**config.mk**
```make
export PLATFORM = asap7
export DESIGN_NAME = memory_stage
export DESIGN_NICKNAME = d
export VERILOG_FILES = /design/src/rtl/riscv_pkg.sv /design/src/rtl/memory_stage_load_align.sv /design/src/rtl/memory_stage.sv
export SDC_FILE = /design/constraint.sdc
export NUM_CORES = 1
export LEC_CHECK = 0
export ABC_AREA = 1
export BUFFER_PORTS_ARGS = -buffer_cell BUFx4_ASAP7_75t_R
export CAP_MARGIN = 10
export CORE_MARGIN = 1
export CORE_UTILIZATION = 25
export CORNER = TC
export CTS_BUF_LIST = BUFx4_ASAP7_75t_R
export DETAILED_ROUTE_END_ITERATION = 16
export GPL_TIMING_DRIVEN = 0
export PLACE_DENSITY = 0.55
export RECOVER_POWER = 100
export SLEW_MARGIN = 15
export SYNTH_ARGS = -nofsm -noshare
export SYNTH_HDL_FRONTEND = slang
export SYNTH_HIERARCHICAL = 1
export SYNTH_MINIMUM_KEEP_SIZE = 0
export SYNTH_SLANG_ARGS = --single-unit
```
**constraint.sdc**
```tcl
# times in ps, capacitances in fF
create_clock -name CLK -period 790 [get_ports CLK]
set_input_delay 158 -clock CLK [delete_from_list [all_inputs] [get_ports CLK]]
set_output_delay 158 -clock CLK [all_outputs]
set_load 0.5 [all_outputs]
```
**src/rtl/riscv_pkg.sv**
```systemverilog
// Decode constants, FSM encoding and byte-lane helpers shared by the RV64 MEM stage.
package riscv_pkg;

   localparam logic [6:0] OPC_LOAD  = 7'b0000011;
   localparam logic [6:0] OPC_STORE = 7'b0100011;

   typedef enum logic [1:0] {
      SZ_B = 2'd0,
      SZ_H = 2'd1,
      SZ_W = 2'd2,
      SZ_D = 2'd3
   } mem_size_e;

   typedef enum logic [1:0] {
      ST_IDLE  = 2'd0,
      ST_REQ   = 2'd1,
      ST_ABORT = 2'd2
   } mem_state_e;

   // Everything about the in-flight access needed once the response returns.
   typedef struct packed {
      logic       is_store;
      logic [2:0] funct3;
      logic [2:0] addr_lo;
   } mem_op_t;

   function automatic logic is_misaligned(input mem_size_e size, input logic [2:0] lo);
      logic r_mis;
      case (size)
         SZ_B:    r_mis = 1'b0;
         SZ_H:    r_mis = lo[0];
         SZ_W:    r_mis = |lo[1:0];
         default: r_mis = |lo;
      endcase
      return r_mis;
   endfunction

   function automatic logic [7:0] lane_strobe(input mem_size_e size, input logic [2:0] lo);
      logic [7:0] r_base;
      case (size)
         SZ_B:    r_base = 8'h01;
         SZ_H:    r_base = 8'h03;
         SZ_W:    r_base = 8'h0F;
         default: r_base = 8'hFF;
      endcase
      return r_base << lo;
   endfunction

endpackage

```
**src/rtl/memory_stage_load_align.sv**
```systemverilog
// Selects the addressed lane of a 64-bit read doubleword and sign/zero-extends it.
module load_align
   import riscv_pkg::*;
(
   input  logic [63:0] i_rdata,
   input  logic [2:0]  i_addr_lo,
   input  logic [2:0]  i_funct3,
   output logic [63:0] o_result
);

   logic [63:0] w_shift;
   logic        w_sext;

   assign w_shift = i_rdata >> {i_addr_lo, 3'b000};
   assign w_sext  = ~i_funct3[2];

   always_comb begin
      // NOTE: default assignment first so every path drives o_result and no latch is inferred.
      o_result = '0;
      case (mem_size_e'(i_funct3[1:0]))
         SZ_B:    o_result = {{56{w_sext & w_shift[7]}},  w_shift[7:0]};
         SZ_H:    o_result = {{48{w_sext & w_shift[15]}}, w_shift[15:0]};
         SZ_W:    o_result = {{32{w_sext & w_shift[31]}}, w_shift[31:0]};
         default: o_result = w_shift;
      endcase
   end

endmodule

```
**src/rtl/memory_stage.sv**
```systemverilog
// RV64 MEM stage: ready/valid data-memory access with lane alignment and fault detection,
// plus the MEM/WB pipeline latch feeding writeback.
module memory_stage
   import riscv_pkg::*;
#(
   parameter int XLEN    = 64,
   parameter int TIMEOUT = 256
) (
   input  logic            CLK,
   input  logic            RESET,
   input  logic            MEM_V,
   input  logic            MEM_FLUSH,
   input  logic [31:0]     MEM_IR,
   input  logic [XLEN-1:0] MEM_NPC,
   input  logic [XLEN-1:0] MEM_ALU_RESULT,
   input  logic [XLEN-1:0] MEM_STORE_DATA,
   input  logic [XLEN-1:0] MEM_CSRFD,
   input  logic [XLEN-1:0] MEM_RFD,
   input  logic [4:0]      MEM_DRID,
   input  logic            MEM_ECALL,
   input  logic            MEM_BR_TAKEN,
   input  logic [63:0]     DMEM_RDATA,
   input  logic            DMEM_READY,
   input  logic            DMEM_ERR,
   output logic            DMEM_REQ,
   output logic            DMEM_WE,
   output logic [XLEN-1:0] DMEM_ADDR,
   output logic [63:0]     DMEM_WDATA,
   output logic [7:0]      DMEM_WSTRB,
   output logic            MEM_STALL,
   output logic            MEM_PC_MUX,
   output logic            WB_V,
   output logic [31:0]     WB_IR,
   output logic [XLEN-1:0] WB_NPC,
   output logic [XLEN-1:0] WB_ALU_RESULT,
   output logic [XLEN-1:0] WB_MEM_RESULT,
   output logic [XLEN-1:0] WB_CSRFD,
   output logic [XLEN-1:0] WB_RFD,
   output logic [4:0]      WB_DRID,
   output logic            WB_ECALL,
   output logic            MEM_LAM,
   output logic            MEM_LAF,
   output logic            MEM_SAM,
   output logic            MEM_SAF
);

   localparam int            CW      = (TIMEOUT > 0) ? $clog2(TIMEOUT + 1) : 1;
   localparam logic [CW-1:0] CNT_MAX = '1;
   localparam logic [CW-1:0] CNT_LIM = CW'(TIMEOUT);

   mem_state_e    r_state;
   logic [CW-1:0] r_cnt;
   mem_op_t       r_op;

   logic [6:0]  w_opcode;
   logic        w_is_load;
   logic        w_is_store;
   logic        w_is_mem;
   logic        w_misal;
   logic        w_start;
   logic        w_timeout;
   logic        w_wb_load;
   logic        w_fault;
   mem_size_e   w_size;
   logic [2:0]  w_lo;
   logic [63:0] w_load_data;

   assign w_opcode   = MEM_IR[6:0];
   assign w_size     = mem_size_e'(MEM_IR[13:12]);
   assign w_lo       = MEM_ALU_RESULT[2:0];
   assign w_is_load  = (w_opcode == OPC_LOAD);
   assign w_is_store = (w_opcode == OPC_STORE);
   assign w_is_mem   = MEM_V & (w_is_load | w_is_store);
   assign w_misal    = w_is_mem & is_misaligned(w_size, w_lo);
   assign w_start    = w_is_mem & ~w_misal & ~MEM_FLUSH;
   assign w_timeout  = (TIMEOUT != 0) && (r_cnt >= CNT_LIM);
   assign w_wb_load  = ~MEM_FLUSH & ~MEM_STALL;
   // A completion without READY can only be the timeout path.
   assign w_fault    = DMEM_READY ? DMEM_ERR : 1'b1;

   load_align u_load_align (
      .i_rdata   (DMEM_RDATA),
      .i_addr_lo (r_op.addr_lo),
      .i_funct3  (r_op.funct3),
      .o_result  (w_load_data)
   );

   always_comb begin
      MEM_STALL = 1'b0;
      case (r_state)
         ST_IDLE, ST_ABORT: MEM_STALL = w_start;
         ST_REQ:            MEM_STALL = ~MEM_FLUSH & ~DMEM_READY & ~w_timeout;
         default:           MEM_STALL = 1'b0;
      endcase
   end

   // Bus FSM. ABORT keeps the request asserted until the slave answers so the
   // ready/valid handshake is never broken; that late response is discarded.
   always_ff @(posedge CLK) begin
      // NOTE: all sequential state uses non-blocking assignments so every register samples pre-edge values.
      if (!RESET) begin
         r_state    <= ST_IDLE;
         r_cnt      <= '0;
         r_op       <= '0;
         DMEM_REQ   <= 1'b0;
         DMEM_WE    <= 1'b0;
         DMEM_ADDR  <= '0;
         DMEM_WDATA <= '0;
         DMEM_WSTRB <= '0;
      end else begin
         case (r_state)
            ST_IDLE: begin
               if (w_start) begin
                  r_state    <= ST_REQ;
                  r_op       <= '{is_store: w_is_store, funct3: MEM_IR[14:12], addr_lo: w_lo};
                  DMEM_REQ   <= 1'b1;
                  DMEM_WE    <= w_is_store;
                  DMEM_ADDR  <= {MEM_ALU_RESULT[XLEN-1:3], 3'b000};
                  DMEM_WDATA <= w_is_store ? (64'(MEM_STORE_DATA) << {w_lo, 3'b000}) : 64'd0;
                  DMEM_WSTRB <= w_is_store ? lane_strobe(w_size, w_lo) : 8'h00;
               end
            end
            ST_REQ: begin
               if (DMEM_READY) begin
                  DMEM_REQ <= 1'b0;
                  r_state  <= ST_IDLE;
               end else if (MEM_FLUSH || w_timeout) begin
                  r_state  <= ST_ABORT;
               end
               if (DMEM_READY || MEM_FLUSH || w_timeout) begin
                  r_cnt <= '0;
               end else if (r_cnt != CNT_MAX) begin
                  r_cnt <= r_cnt + 1'b1;
               end
            end
            ST_ABORT: begin
               if (DMEM_READY) begin
                  DMEM_REQ <= 1'b0;
                  r_state  <= ST_IDLE;
               end
            end
            default: r_state <= ST_IDLE;
         endcase
      end
   end

   // MEM/WB latch: a flush or a stall inserts a bubble with no exception flags.
   always_ff @(posedge CLK) begin
      if (!RESET) begin
         WB_V          <= 1'b0;
         WB_IR         <= '0;
         WB_NPC        <= '0;
         WB_ALU_RESULT <= '0;
         WB_MEM_RESULT <= '0;
         WB_CSRFD      <= '0;
         WB_RFD        <= '0;
         WB_DRID       <= '0;
         WB_ECALL      <= 1'b0;
         MEM_PC_MUX    <= 1'b0;
         MEM_LAM       <= 1'b0;
         MEM_LAF       <= 1'b0;
         MEM_SAM       <= 1'b0;
         MEM_SAF       <= 1'b0;
      end else if (!w_wb_load) begin
         WB_V       <= 1'b0;
         MEM_PC_MUX <= 1'b0;
         MEM_LAM    <= 1'b0;
         MEM_LAF    <= 1'b0;
         MEM_SAM    <= 1'b0;
         MEM_SAF    <= 1'b0;
      end else begin
         WB_V          <= MEM_V;
         WB_IR         <= MEM_IR;
         WB_NPC        <= MEM_NPC;
         WB_ALU_RESULT <= MEM_ALU_RESULT;
         WB_CSRFD      <= MEM_CSRFD;
         WB_RFD        <= MEM_RFD;
         WB_DRID       <= MEM_DRID;
         WB_ECALL      <= MEM_ECALL;
         MEM_PC_MUX    <= MEM_V & MEM_BR_TAKEN;
         MEM_LAM       <= w_misal & w_is_load;
         MEM_SAM       <= w_misal & w_is_store;
         if (r_state == ST_REQ) begin
            MEM_LAF       <= MEM_V & ~r_op.is_store & w_fault;
            MEM_SAF       <= MEM_V &  r_op.is_store & w_fault;
            WB_MEM_RESULT <= (r_op.is_store || !DMEM_READY) ? '0 : XLEN'(w_load_data);
         end else begin
            MEM_LAF       <= 1'b0;
            MEM_SAF       <= 1'b0;
            WB_MEM_RESULT <= '0;
         end
      end
   end

endmodule

```
==> metrics, run 1 <==
area of placed instances 534 sq um; Clock Tree Buf Depth 3; fin area 546 sq um; area of the mapped netlist 428 sq um; gr busiest metal M2; hold crit path type reg -> reg; Gate power share 20.9%; max-slew violation count 0; final hold violation count 0; DRT Pass-1 Iters 4; crit-path max FO 7; CTS Buf Count 100; worst-path cell chain INVx1 > NOR2x1 > AND2x2 > AOI21x1 > INVx1 > BUFx4; run status finished clean; Die Wd 43.4 um; Tmin final 548 ps; area added between synthesis and finish 27.5%; Slew @ Worst Pin 115 ps; M4 GRT Util 4.65%; worst vdd ir 1.29 mV; fillers 8398; RSZ-0062 raised after global routing false; crit-path leading delay family simple AND/OR/NAND/NOR gates; CP dominant cell by count INVx1; M2 WL 6170 um; Pint 1.35 mW; grt ovf 0; dominant synthesized flop cell DFFHQNx1; n_diodes 0; IO Pins 932; postcts setup bufs 0; largest net degree at the start of global routing 15; Synth cell types 38; static leakage 503 nW; number of max-cap violations 0; Setup CP Type reg -> out; Reg2Reg Depth 10; Post-route DRC 0; # setup viols final 0; M4 WL post-DR 1610 um; hold_buf cts 0; first-pass GRT wire length 22200 um; worst-skew pair later-pin latency 126 ps; asr flop ratio synth 0%; RePlAce Congestion 0.626; Cells after Synth 3631; WL M3 6670 um; Cell Pwr Density 3430 nW/um^2; Layout Nets 5089; Worst Path Arrival 390 ps; wire per inst 3.14 um; vias 34000; slowest CP cell DFFHQNx1; M2 GRT Util 21.5%; H-tree depth 3; Seq cells post-synth 516; CTS tree done; Seq pwr share 44.2%; # clock sinks 516; Site Rows 152; DIE AREA 1880 sq um; net load switching power 520 uW; Critical Path Source Type flip-flop; Req. time, crit path 632 ps; initial core utilization 25.2%; clock root cell BUFx4; sequential element share of the synthesized area 35.2%; post-DR vias/cell 6.66; gr usage total 10.0%; Worst path depth 6; Core ar. 1700 sq um; WL final 16000 um; clock power share 34.9%; Worst setup EP type output pin; Reg clk slew, reported paths 17 ps; CP bufs+invs 3; Initial DRC Count 500; Sw Ratio 27.8%; M3 usage 17.6%; ANT nets after route 0; Max Clock Skew 13.4 ps; Die Ht 43.4 um; dpl hpwl 13300 um; vias in the first global route 32200; post-CTS sizing 0; Setup TNS 0 ps; ratio of final minimum period to clock period 69.4%; Port Buffers 925; Ys Warns 33; share of cells above drive strength 1 40.6%; Peak Freq 1.82 GHz; crit-path max cell delay 69 ps; Cells on Worst Hold Path 1; Synth Area per Inst 0.118 sq um; Slew HR 64.0%
-- cell families (layout without fill, tap and decap cells) --
group                  after synthesis  count (layout)  share of synthesized area (%)
flip-flops                         516             516                           35.2
XOR/XNOR                             1               1                         0.0375
AND/OR/NAND/NOR                   1232            1232                           27.2
other                                1               3                         0.0102
AO/OA/AOI/OAI                      963             963                           24.9
buffers and inverters              918            2013                           12.7
-- stage by stage --
stage                     util, %  power [mW]  hold WS, ps  setup slack (ps)  instances
after global routing         32.2        1.94         32.6               206       5109
after global placement       31.5        1.26         53.1               250       4939
after floorplan                 -        1.08         51.4               333       3633
after detailed placement     31.5        1.26         53.3               244       4939
final                        32.2        1.87         53.3               242       5109
after CTS                    32.5        1.90         37.9               219       5109
-- synth_stat cells (all sizes together), types with 9 or more instances --
master    n  area share [%]
OA21     45             1.1
AO21    203             4.1
OA211    12            0.33
OR3      32            0.65
OR2      28            0.57
INV     651             6.7
BUF     267             6.0
NAND3    36             2.3
AOI21   191             5.2
AO22     13            0.40
AND4     66             1.6
NAND2   184             3.8
OAI21   478              13
AND2    421             8.6
DFFHQN  516              35
AND3     17            0.35
NOR2    438             9.0
OA22      9            0.31
-- power by group through the flow --
stage	Clock [mW]	Combinational, mW	Sequential [mW]
after floorplan	0	0.229	0.851
after global placement	0	0.401	0.854
after detailed placement	0	0.401	0.855
after CTS	0.665	0.403	0.829
after global routing	0.698	0.411	0.829
final	0.653	0.391	0.829
-- state kept, by name (all words and copies together) (netlist names), 2 cells and up --
name           cells
r_state            2
DMEM_ADDR         61
WB_CSRFD          64
r_cnt              9
WB_ALU_RESULT     64
DMEM_WSTRB         8
DMEM_WDATA        64
WB_IR             32
WB_RFD            64
WB_NPC            64
WB_MEM_RESULT     64
r_op               7
WB_DRID            5
-- path summary, 6_finish.rpt --
kind	start	slack (ps)	end
min	DMEM_WDATA[62]$_SDFFE_PN0P_	53	DMEM_WDATA[62]$_SDFFE_PN0P_
max	r_state[1]$_SDFFE_PN0P_	242	MEM_STALL
max reg2reg	r_state[1]$_SDFFE_PN0P_	269	WB_NPC[8]$_SDFFE_PN0P_
min reg2reg	DMEM_WDATA[62]$_SDFFE_PN0P_	53	DMEM_WDATA[62]$_SDFFE_PN0P_
-- cell usage in the layout, fill, tap and decap left out, drive strengths merged --
| master | instances |
|---|---|
| AND2 | 421 |
| AO22 | 13 |
| DFFHQN | 516 |
| AND4 | 66 |
| NAND3 | 36 |
| NOR2 | 438 |
| OA21 | 45 |
| OAI21 | 478 |
| AOI211 | 2 |
| OR4 | 4 |
| INV | 671 |
| OR2 | 28 |
| AO32 | 1 |
| BUF | 1342 |
| TIELO | 3 |
| NOR3 | 6 |
| OR3 | 32 |
| AOI22 | 7 |
| XOR2 | 1 |
| AO21 | 203 |
| AND3 | 17 |
| AOI221 | 2 |
| AOI21 | 191 |
| OA22 | 9 |
| NAND2 | 184 |
| OA211 | 12 |
-- final cells by class --
class                           count  area, sq um  share of cell area (%)
Timing Repair Buffer              925         94.4                    17.3
Multi-Input combinational cell   2196          223                    40.9
Clock inverter                     20         1.34                   0.246
Buffer                            267         21.3                    3.91
Clock buffer                      150         15.3                    2.81
Sequential cell                   516          150                    27.6
Tie cell                            3        0.131                  0.0240
Inverter                          651         28.5                    5.23
Tap cell                          381         11.1                    2.04
-- layer usage --
metal	vias to the layer above	part of all wire, %
M7	-	0.012
M6	14	0.012
M5	16	9.8
M4	847	10
M3	1989	42
M2	17900	38
M1	13300	-
Power figures use the tool's default switching activity.
==> inputs of run 2 (changes only) <==
==> constraint.sdc (replaced) <==
# times in ps, capacitances in fF
create_clock -name CLK -period 580 [get_ports CLK]
set_input_delay 116 -clock CLK [delete_from_list [all_inputs] [get_ports CLK]]
set_output_delay 116 -clock CLK [all_outputs]
set_load 0.5 [all_outputs]
==> metrics, run 2 (synthesized netlist as in run 1, its figures left out) <==
gr usage total 10.0% (unchanged); Peak Freq 1.91 GHz; vias 34300 (+0.87%); DIE AREA 1880 sq um (unchanged); worst-skew pair later-pin latency 126 ps (about the same); run status finished clean; Worst Path Arrival 628 ps (+238 ps); most frequent cells in the layout 1076 x BUFx4, 648 x INVx1, 516 x DFFHQNx1; post-route non-filler standard cell count 5166 (+1.1%); Site Rows 152 (unchanged); net load switching power 711 uW (+37%); Worst Hold Path EP WB_NPC[54]$_SDFFE_PN0P_; Sw Ratio 27.7% (about the same); Worst setup EP type flip-flop; static leakage 511 nW (+1.5%); vias in the first global route 32200 (+0.022%); area of placed instances 534 sq um (unchanged); wire per inst 3.11 um (-0.92%); area added between synthesis and finish 29.0%; Setup TNS 0 ps (unchanged); final hold violation count 0 (unchanged); Setup CP Type reg -> reg; # clock sinks 516 (unchanged); RR Endpoint WB_MEM_RESULT[40]$_SDFFE_PN0P_; number of max-cap violations 0 (unchanged); Clock Tree Buf Depth 3 (unchanged); Seq pwr share 44.0% (-0.2 points); worst-path cell chain INVx1 > NOR2x1 > AND2x2 > AOI21x1 > NAND2x1 > BUFx2 > BUFx2 > BUFx12f > OAI21x1 > NOR2x1; postcts setup bufs 0 (unchanged); RSZ-0062 raised after global routing false; Reg clk slew, reported paths 18 ps (about the same); post-DR vias/cell 6.65 (-0.24%); n_diodes 0 (unchanged); clock root cell BUFx4; commonest non-fill, non-tap cell in the layout BUFx4; Cell Pwr Density 4640 nW/um^2 (+35%); Layout Nets 5146 (+1.1%); Die Wd 43.4 um (unchanged); IO Pins 932 (unchanged); largest net degree at the start of global routing 15 (unchanged); CTS tree done; # setup viols final 0 (unchanged); share of cells above drive strength 1 41.3% (+0.71 points); crit-path max cell delay 75 ps (+6 ps); worst vdd ir 1.75 mV (+36%); H-tree depth 3 (unchanged); dpl hpwl 13300 um (unchanged); Reg2Reg Depth 10 (unchanged); Gate power share 21.3% (+0.4 points); Pint 1.85 mW (+37%); Req. time, crit path 683 ps (+51 ps); Slew @ Worst Pin 163 ps (+48.1 ps); CTS Buf Count 100 (unchanged); ANT nets after route 0 (unchanged); Post-route DRC 0 (unchanged); Tmin final 525 ps; R2R Path Start r_state[1]$_SDFFE_PN0P_; Max Clock Skew 14.1 ps (+0.726 ps); fin area 552 sq um (+1.1%); ratio of final minimum period to clock period 90.5%; Initial DRC Count 498 (-0.40%); min-delay src MEM_NPC[54]; Die Ht 43.4 um (unchanged); Slew HR 49.0% (-15 points); initial core utilization 25.2% (unchanged); Port Buffers 925 (unchanged); Cells on Worst Hold Path 3 (+2); Inst Count DP 4939 (unchanged); grt ovf 0 (unchanged); RePlAce Congestion 0.626 (unchanged); Core ar. 1700 sq um (unchanged); DRT Pass-1 Iters 4 (unchanged); clock power share 34.7% (-0.2 points); Critical Path Source Type flip-flop; crit-path max FO 10 (+3); R2R Setup Slk 55 ps (-214 ps); max-slew violation count 0 (unchanged); hold crit path type in -> reg; WL final 16100 um (+0.19%); first-pass GRT wire length 22300 um (about the same); slowest CP cell BUFx2
-- run 2: cell types whose count changed in the layout (fill, tap and decap cells not counted), sizes merged --
| cell | before | now |
|---|---|---|
| BUF | 1342 | 1399 |
-- run 2: worst max-delay path: cells and delay by family (launching register included) --
family                 cells  cell delay (ps)
buffers and inverters      4              198
flip-flops                 1               71
AND/OR/NAND/NOR            4              161
AO/OA/AOI/OAI              2               44
-- run 2: area by class of cell --
type	instances	area, sq um
Tie cell	3	0.131
Multi-Input combinational cell	2196	223
Fill cell	8394	1140
Buffer	267	23.4
Tap cell	381	11.1
Clock inverter	20	1.34
Sequential cell	516	150
Inverter	651	28.5
Clock buffer	150	15.3
Timing Repair Buffer	982	98.6
-- run 2: timing repair --
item                                   4_1_cts  5_1_grt
hold buffers                                 3       54
resized for setup                            0        0
endpoints found under the hold margin        3       62
-- run 2: stage by stage --
stage / util (%) / hold WS, ps / setup WS (ps) / power (mW)
floorplan: - / 51.4 / 198 / 1.47
global placement: 31.5 / 53.1 / 82.2 / 1.71
detailed placement: 31.5 / 53.3 / 76.4 / 1.71
CTS: 32.5 / 0.563 / 51.1 / 2.58
global route: 32.6 / -0.203 / 20.6 / 2.65
finish: 32.6 / 20.7 / 55.2 / 2.56
-- run 2: layer usage --
layer | vias to the layer above | part of all wire [%] | routed length [um] | global-route usage [%]
M1 | 13400 | - | - | -
M2 | 18100 | 39 | 6240 | 21.5
M3 | 1997 | 42 | 6730 | 17.6
M4 | 816 | 9.7 | 1560 | 4.64
M5 | 16 | 9.6 | 1540 | 5.99
M6 | 14 | 0 | 0 | 0
M7 | - | 0.012 | 2 | 0
-- run 2: worst max path at each step --
stage	startpoint	endpoint	depth (start not counted)
final	r_state[1]$_SDFFE_PN0P_	WB_MEM_RESULT[40]$_SDFFE_PN0P_	10
after global routing	r_state[1]$_SDFFE_PN0P_	WB_MEM_RESULT[61]$_SDFFE_PN0P_	10
after CTS	r_state[1]$_SDFFE_PN0P_	MEM_STALL	6
after detailed placement	MEM_FLUSH	WB_NPC[1]$_SDFFE_PN0P_	11
after global placement	MEM_FLUSH	WB_NPC[3]$_SDFFE_PN0P_	11
after floorplan	MEM_IR[13]	DMEM_ADDR[10]$_SDFFE_PN0P_	10
-- run 2: power by group through the flow --
stage / Sequential [mW] / Clock, mW / Combinational, mW
2_1_floorplan: 1.16 / 0 / 0.311
3_3_place_gp: 1.16 / 0 / 0.547
3_5_place_dp: 1.16 / 0 / 0.547
4_1_cts: 1.13 / 0.905 / 0.549
5_1_grt: 1.13 / 0.950 / 0.573
6_report: 1.13 / 0.889 / 0.545
==> inputs of run 3 (changes only) <==
--- a/config.mk
+++ b/config.mk
@@ -11,7 +11,7 @@
 export CORE_MARGIN = 1
 export CORE_UTILIZATION = 25
 export CORNER = TC
-export CTS_BUF_LIST = BUFx4_ASAP7_75t_R
+export CTS_BUF_LIST = BUFx2_ASAP7_75t_R BUFx4_ASAP7_75t_R BUFx8_ASAP7_75t_R
 export DETAILED_ROUTE_END_ITERATION = 16
 export GPL_TIMING_DRIVEN = 0
 export PLACE_DENSITY = 0.55
==> metrics, run 3 (synthesized netlist as in run 1, its figures left out) <==
gr busiest metal M2; worst vdd ir 1.61 mV (-7.7%); Setup CP Type reg -> reg; run status finished clean; most frequent cells in the layout 926 x BUFx4, 648 x INVx1, 516 x DFFHQNx1; hold_buf cts 0 (-3); Worst setup EP type flip-flop; Port Buffers 925 (unchanged); max-slew violation count 0 (unchanged); post-DR vias/cell 6.69 (+0.66%); R2R Setup Slk 99 ps (+44 ps); wire per inst 3.17 um (+2.0%); # clock sinks 516 (unchanged); DIE AREA 1880 sq um (unchanged); M4 GRT Util 4.60% (-0.040 points); ratio of final minimum period to clock period 82.9% (-7.6 points); ANT nets after route 0 (unchanged); commonest non-fill, non-tap cell in the layout BUFx4; WL final 16000 um (about the same); number of max-cap violations 0 (unchanged); Initial DRC Count 499 (+0.20%); final hold violation count 0 (unchanged); Site Rows 152 (unchanged); crit-path max FO 10 (unchanged); RePlAce Congestion 0.626 (unchanged); hold crit path type in -> reg; Critical Path Source Type flip-flop; min-delay src MEM_IR[5]; CTS tree done; Cells on Worst Hold Path 2 (-1); Worst Hold Path EP MEM_LAM$_SDFF_PN0_; fillers 8356 (-0.45%); R2R Path Start r_state[1]$_SDFFE_PN0P_; Peak Freq 2.08 GHz (+9.1%); Clock Tree Buf Depth 3 (unchanged); M2 GRT Util 21.5% (about the same); worst hold slack 40.8 ps (+20.1 ps); dpl hpwl 13300 um (unchanged); Req. time, crit path 662 ps (-21 ps); Core Util, Final 32.3% (-0.22 points); # setup viols final 0 (unchanged); Slew @ Worst Pin 110 ps (-53.6 ps); postcts setup bufs 0 (unchanged); post-CTS sizing 0 (unchanged); gr usage total 10.0% (about the same); H-tree depth 3 (unchanged); fin area 548 sq um (-0.69%); area added between synthesis and finish 28.1%; Reg clk slew, reported paths 15 ps (-3 ps); first-pass GRT wire length 22200 um (about the same); Setup TNS 0 ps (unchanged); IO Pins 932 (unchanged); RSZ-0062 raised after global routing false; RR Endpoint WB_ALU_RESULT[17]$_SDFFE_PN0P_; Max Clock Skew 9.94 ps (-4.16 ps); initial core utilization 25.2% (unchanged); Post-route DRC 0 (unchanged); static leakage 509 nW (-0.28%); worst-skew pair later-pin latency 99 ps (-27 ps); Power, Total 2.67 mW (+4.1%); Tmin final 481 ps (-43.8 ps); Die Ht 43.4 um (unchanged); Cell Pwr Density 4870 nW/um^2 (+4.8%); largest net degree at the start of global routing 12 (-3); n_diodes 0 (unchanged); CTS Buf Count 72 (-28%); area of placed instances 534 sq um (unchanged); vias in the first global route 32000 (-0.53%); Core ar. 1700 sq um (unchanged); share of cells above drive strength 1 40.0% (-1.3 points); Layout Nets 5061 (-1.7%); grt ovf 0 (unchanged); footprint of the multi-input gates 223 sq um (unchanged); vias 33900 (-1.3%); Die Wd 43.4 um (unchanged); Worst Path Arrival 563 ps (-65 ps); clock root cell BUFx8; DRT Pass-1 Iters 4 (unchanged); Slew HR 65.7% (+17 points); Reg area 150 sq um (unchanged); M3 usage 17.7% (+0.094 points); Reg2Reg Depth 10 (unchanged)
[run 3: cell count changes in the layout (fill, tap and decap cells not counted), sizes merged]
| cell | before | now |
|---|---|---|
| INV | 671 | 667 |
| BUF | 1399 | 1300 |
[run 3: critical path, cell delays in order (launching register included)]
cell and delay, ps:
DFFHQNx1 70, INVx1 23, NOR2x1 43, AND2x2 45, AOI21x1 29, NAND2x1 60
BUFx2 60, BUFx12f 31, BUFx2 50, OAI21x1 18, NOR2x1 13
[run 3: worst max path at each step]
stage,end,slack (ps),startpoint
final,WB_ALU_RESULT[17]$_SDFFE_PN0P_,99,r_state[1]$_SDFFE_PN0P_
after global placement,WB_NPC[3]$_SDFFE_PN0P_,82,MEM_FLUSH
after floorplan,DMEM_ADDR[10]$_SDFFE_PN0P_,198,MEM_IR[13]
after detailed placement,WB_NPC[1]$_SDFFE_PN0P_,76,MEM_FLUSH
after global routing,WB_ALU_RESULT[17]$_SDFFE_PN0P_,61,r_state[1]$_SDFFE_PN0P_
after CTS,MEM_STALL,83,r_state[1]$_SDFFE_PN0P_
[run 3: layer usage]
metal | vias up | wire (um)
M1 | 13200 | -
M2 | 17800 | 6160
M3 | 2002 | 6700
M4 | 803 | 1610
M5 | 16 | 1570
M6 | 16 | 0
M7 | - | 2
[run 3: area by class of cell]
type	instances	area share [%]
Multi-Input combinational cell	2196	40.7
Sequential cell	516	27.4
Timing Repair Buffer	925	17.2
Inverter	651	5.20
Buffer	267	3.99
Clock buffer	108	3.15
Tap cell	381	2.03
Clock inverter	16	0.229
Tie cell	3	0.0239
[run 3: power by group]
| group | switching, mW | internal [mW] |
|---|---|---|
| Combinational | 0.259 | 0.275 |
| Clock | 0.429 | 0.571 |
| Sequential | 0.0260 | 1.11 |
[run 3: metrics by stage]
| stage | instances | setup WS (ps) |
|---|---|---|
| floorplan | 3633 | 198 |
| global placement | 4939 | 82.2 |
| detailed placement | 4939 | 76.4 |
| CTS | 5063 | 82.5 |
| global route | 5063 | 60.5 |
| finish | 5063 | 99.0 |
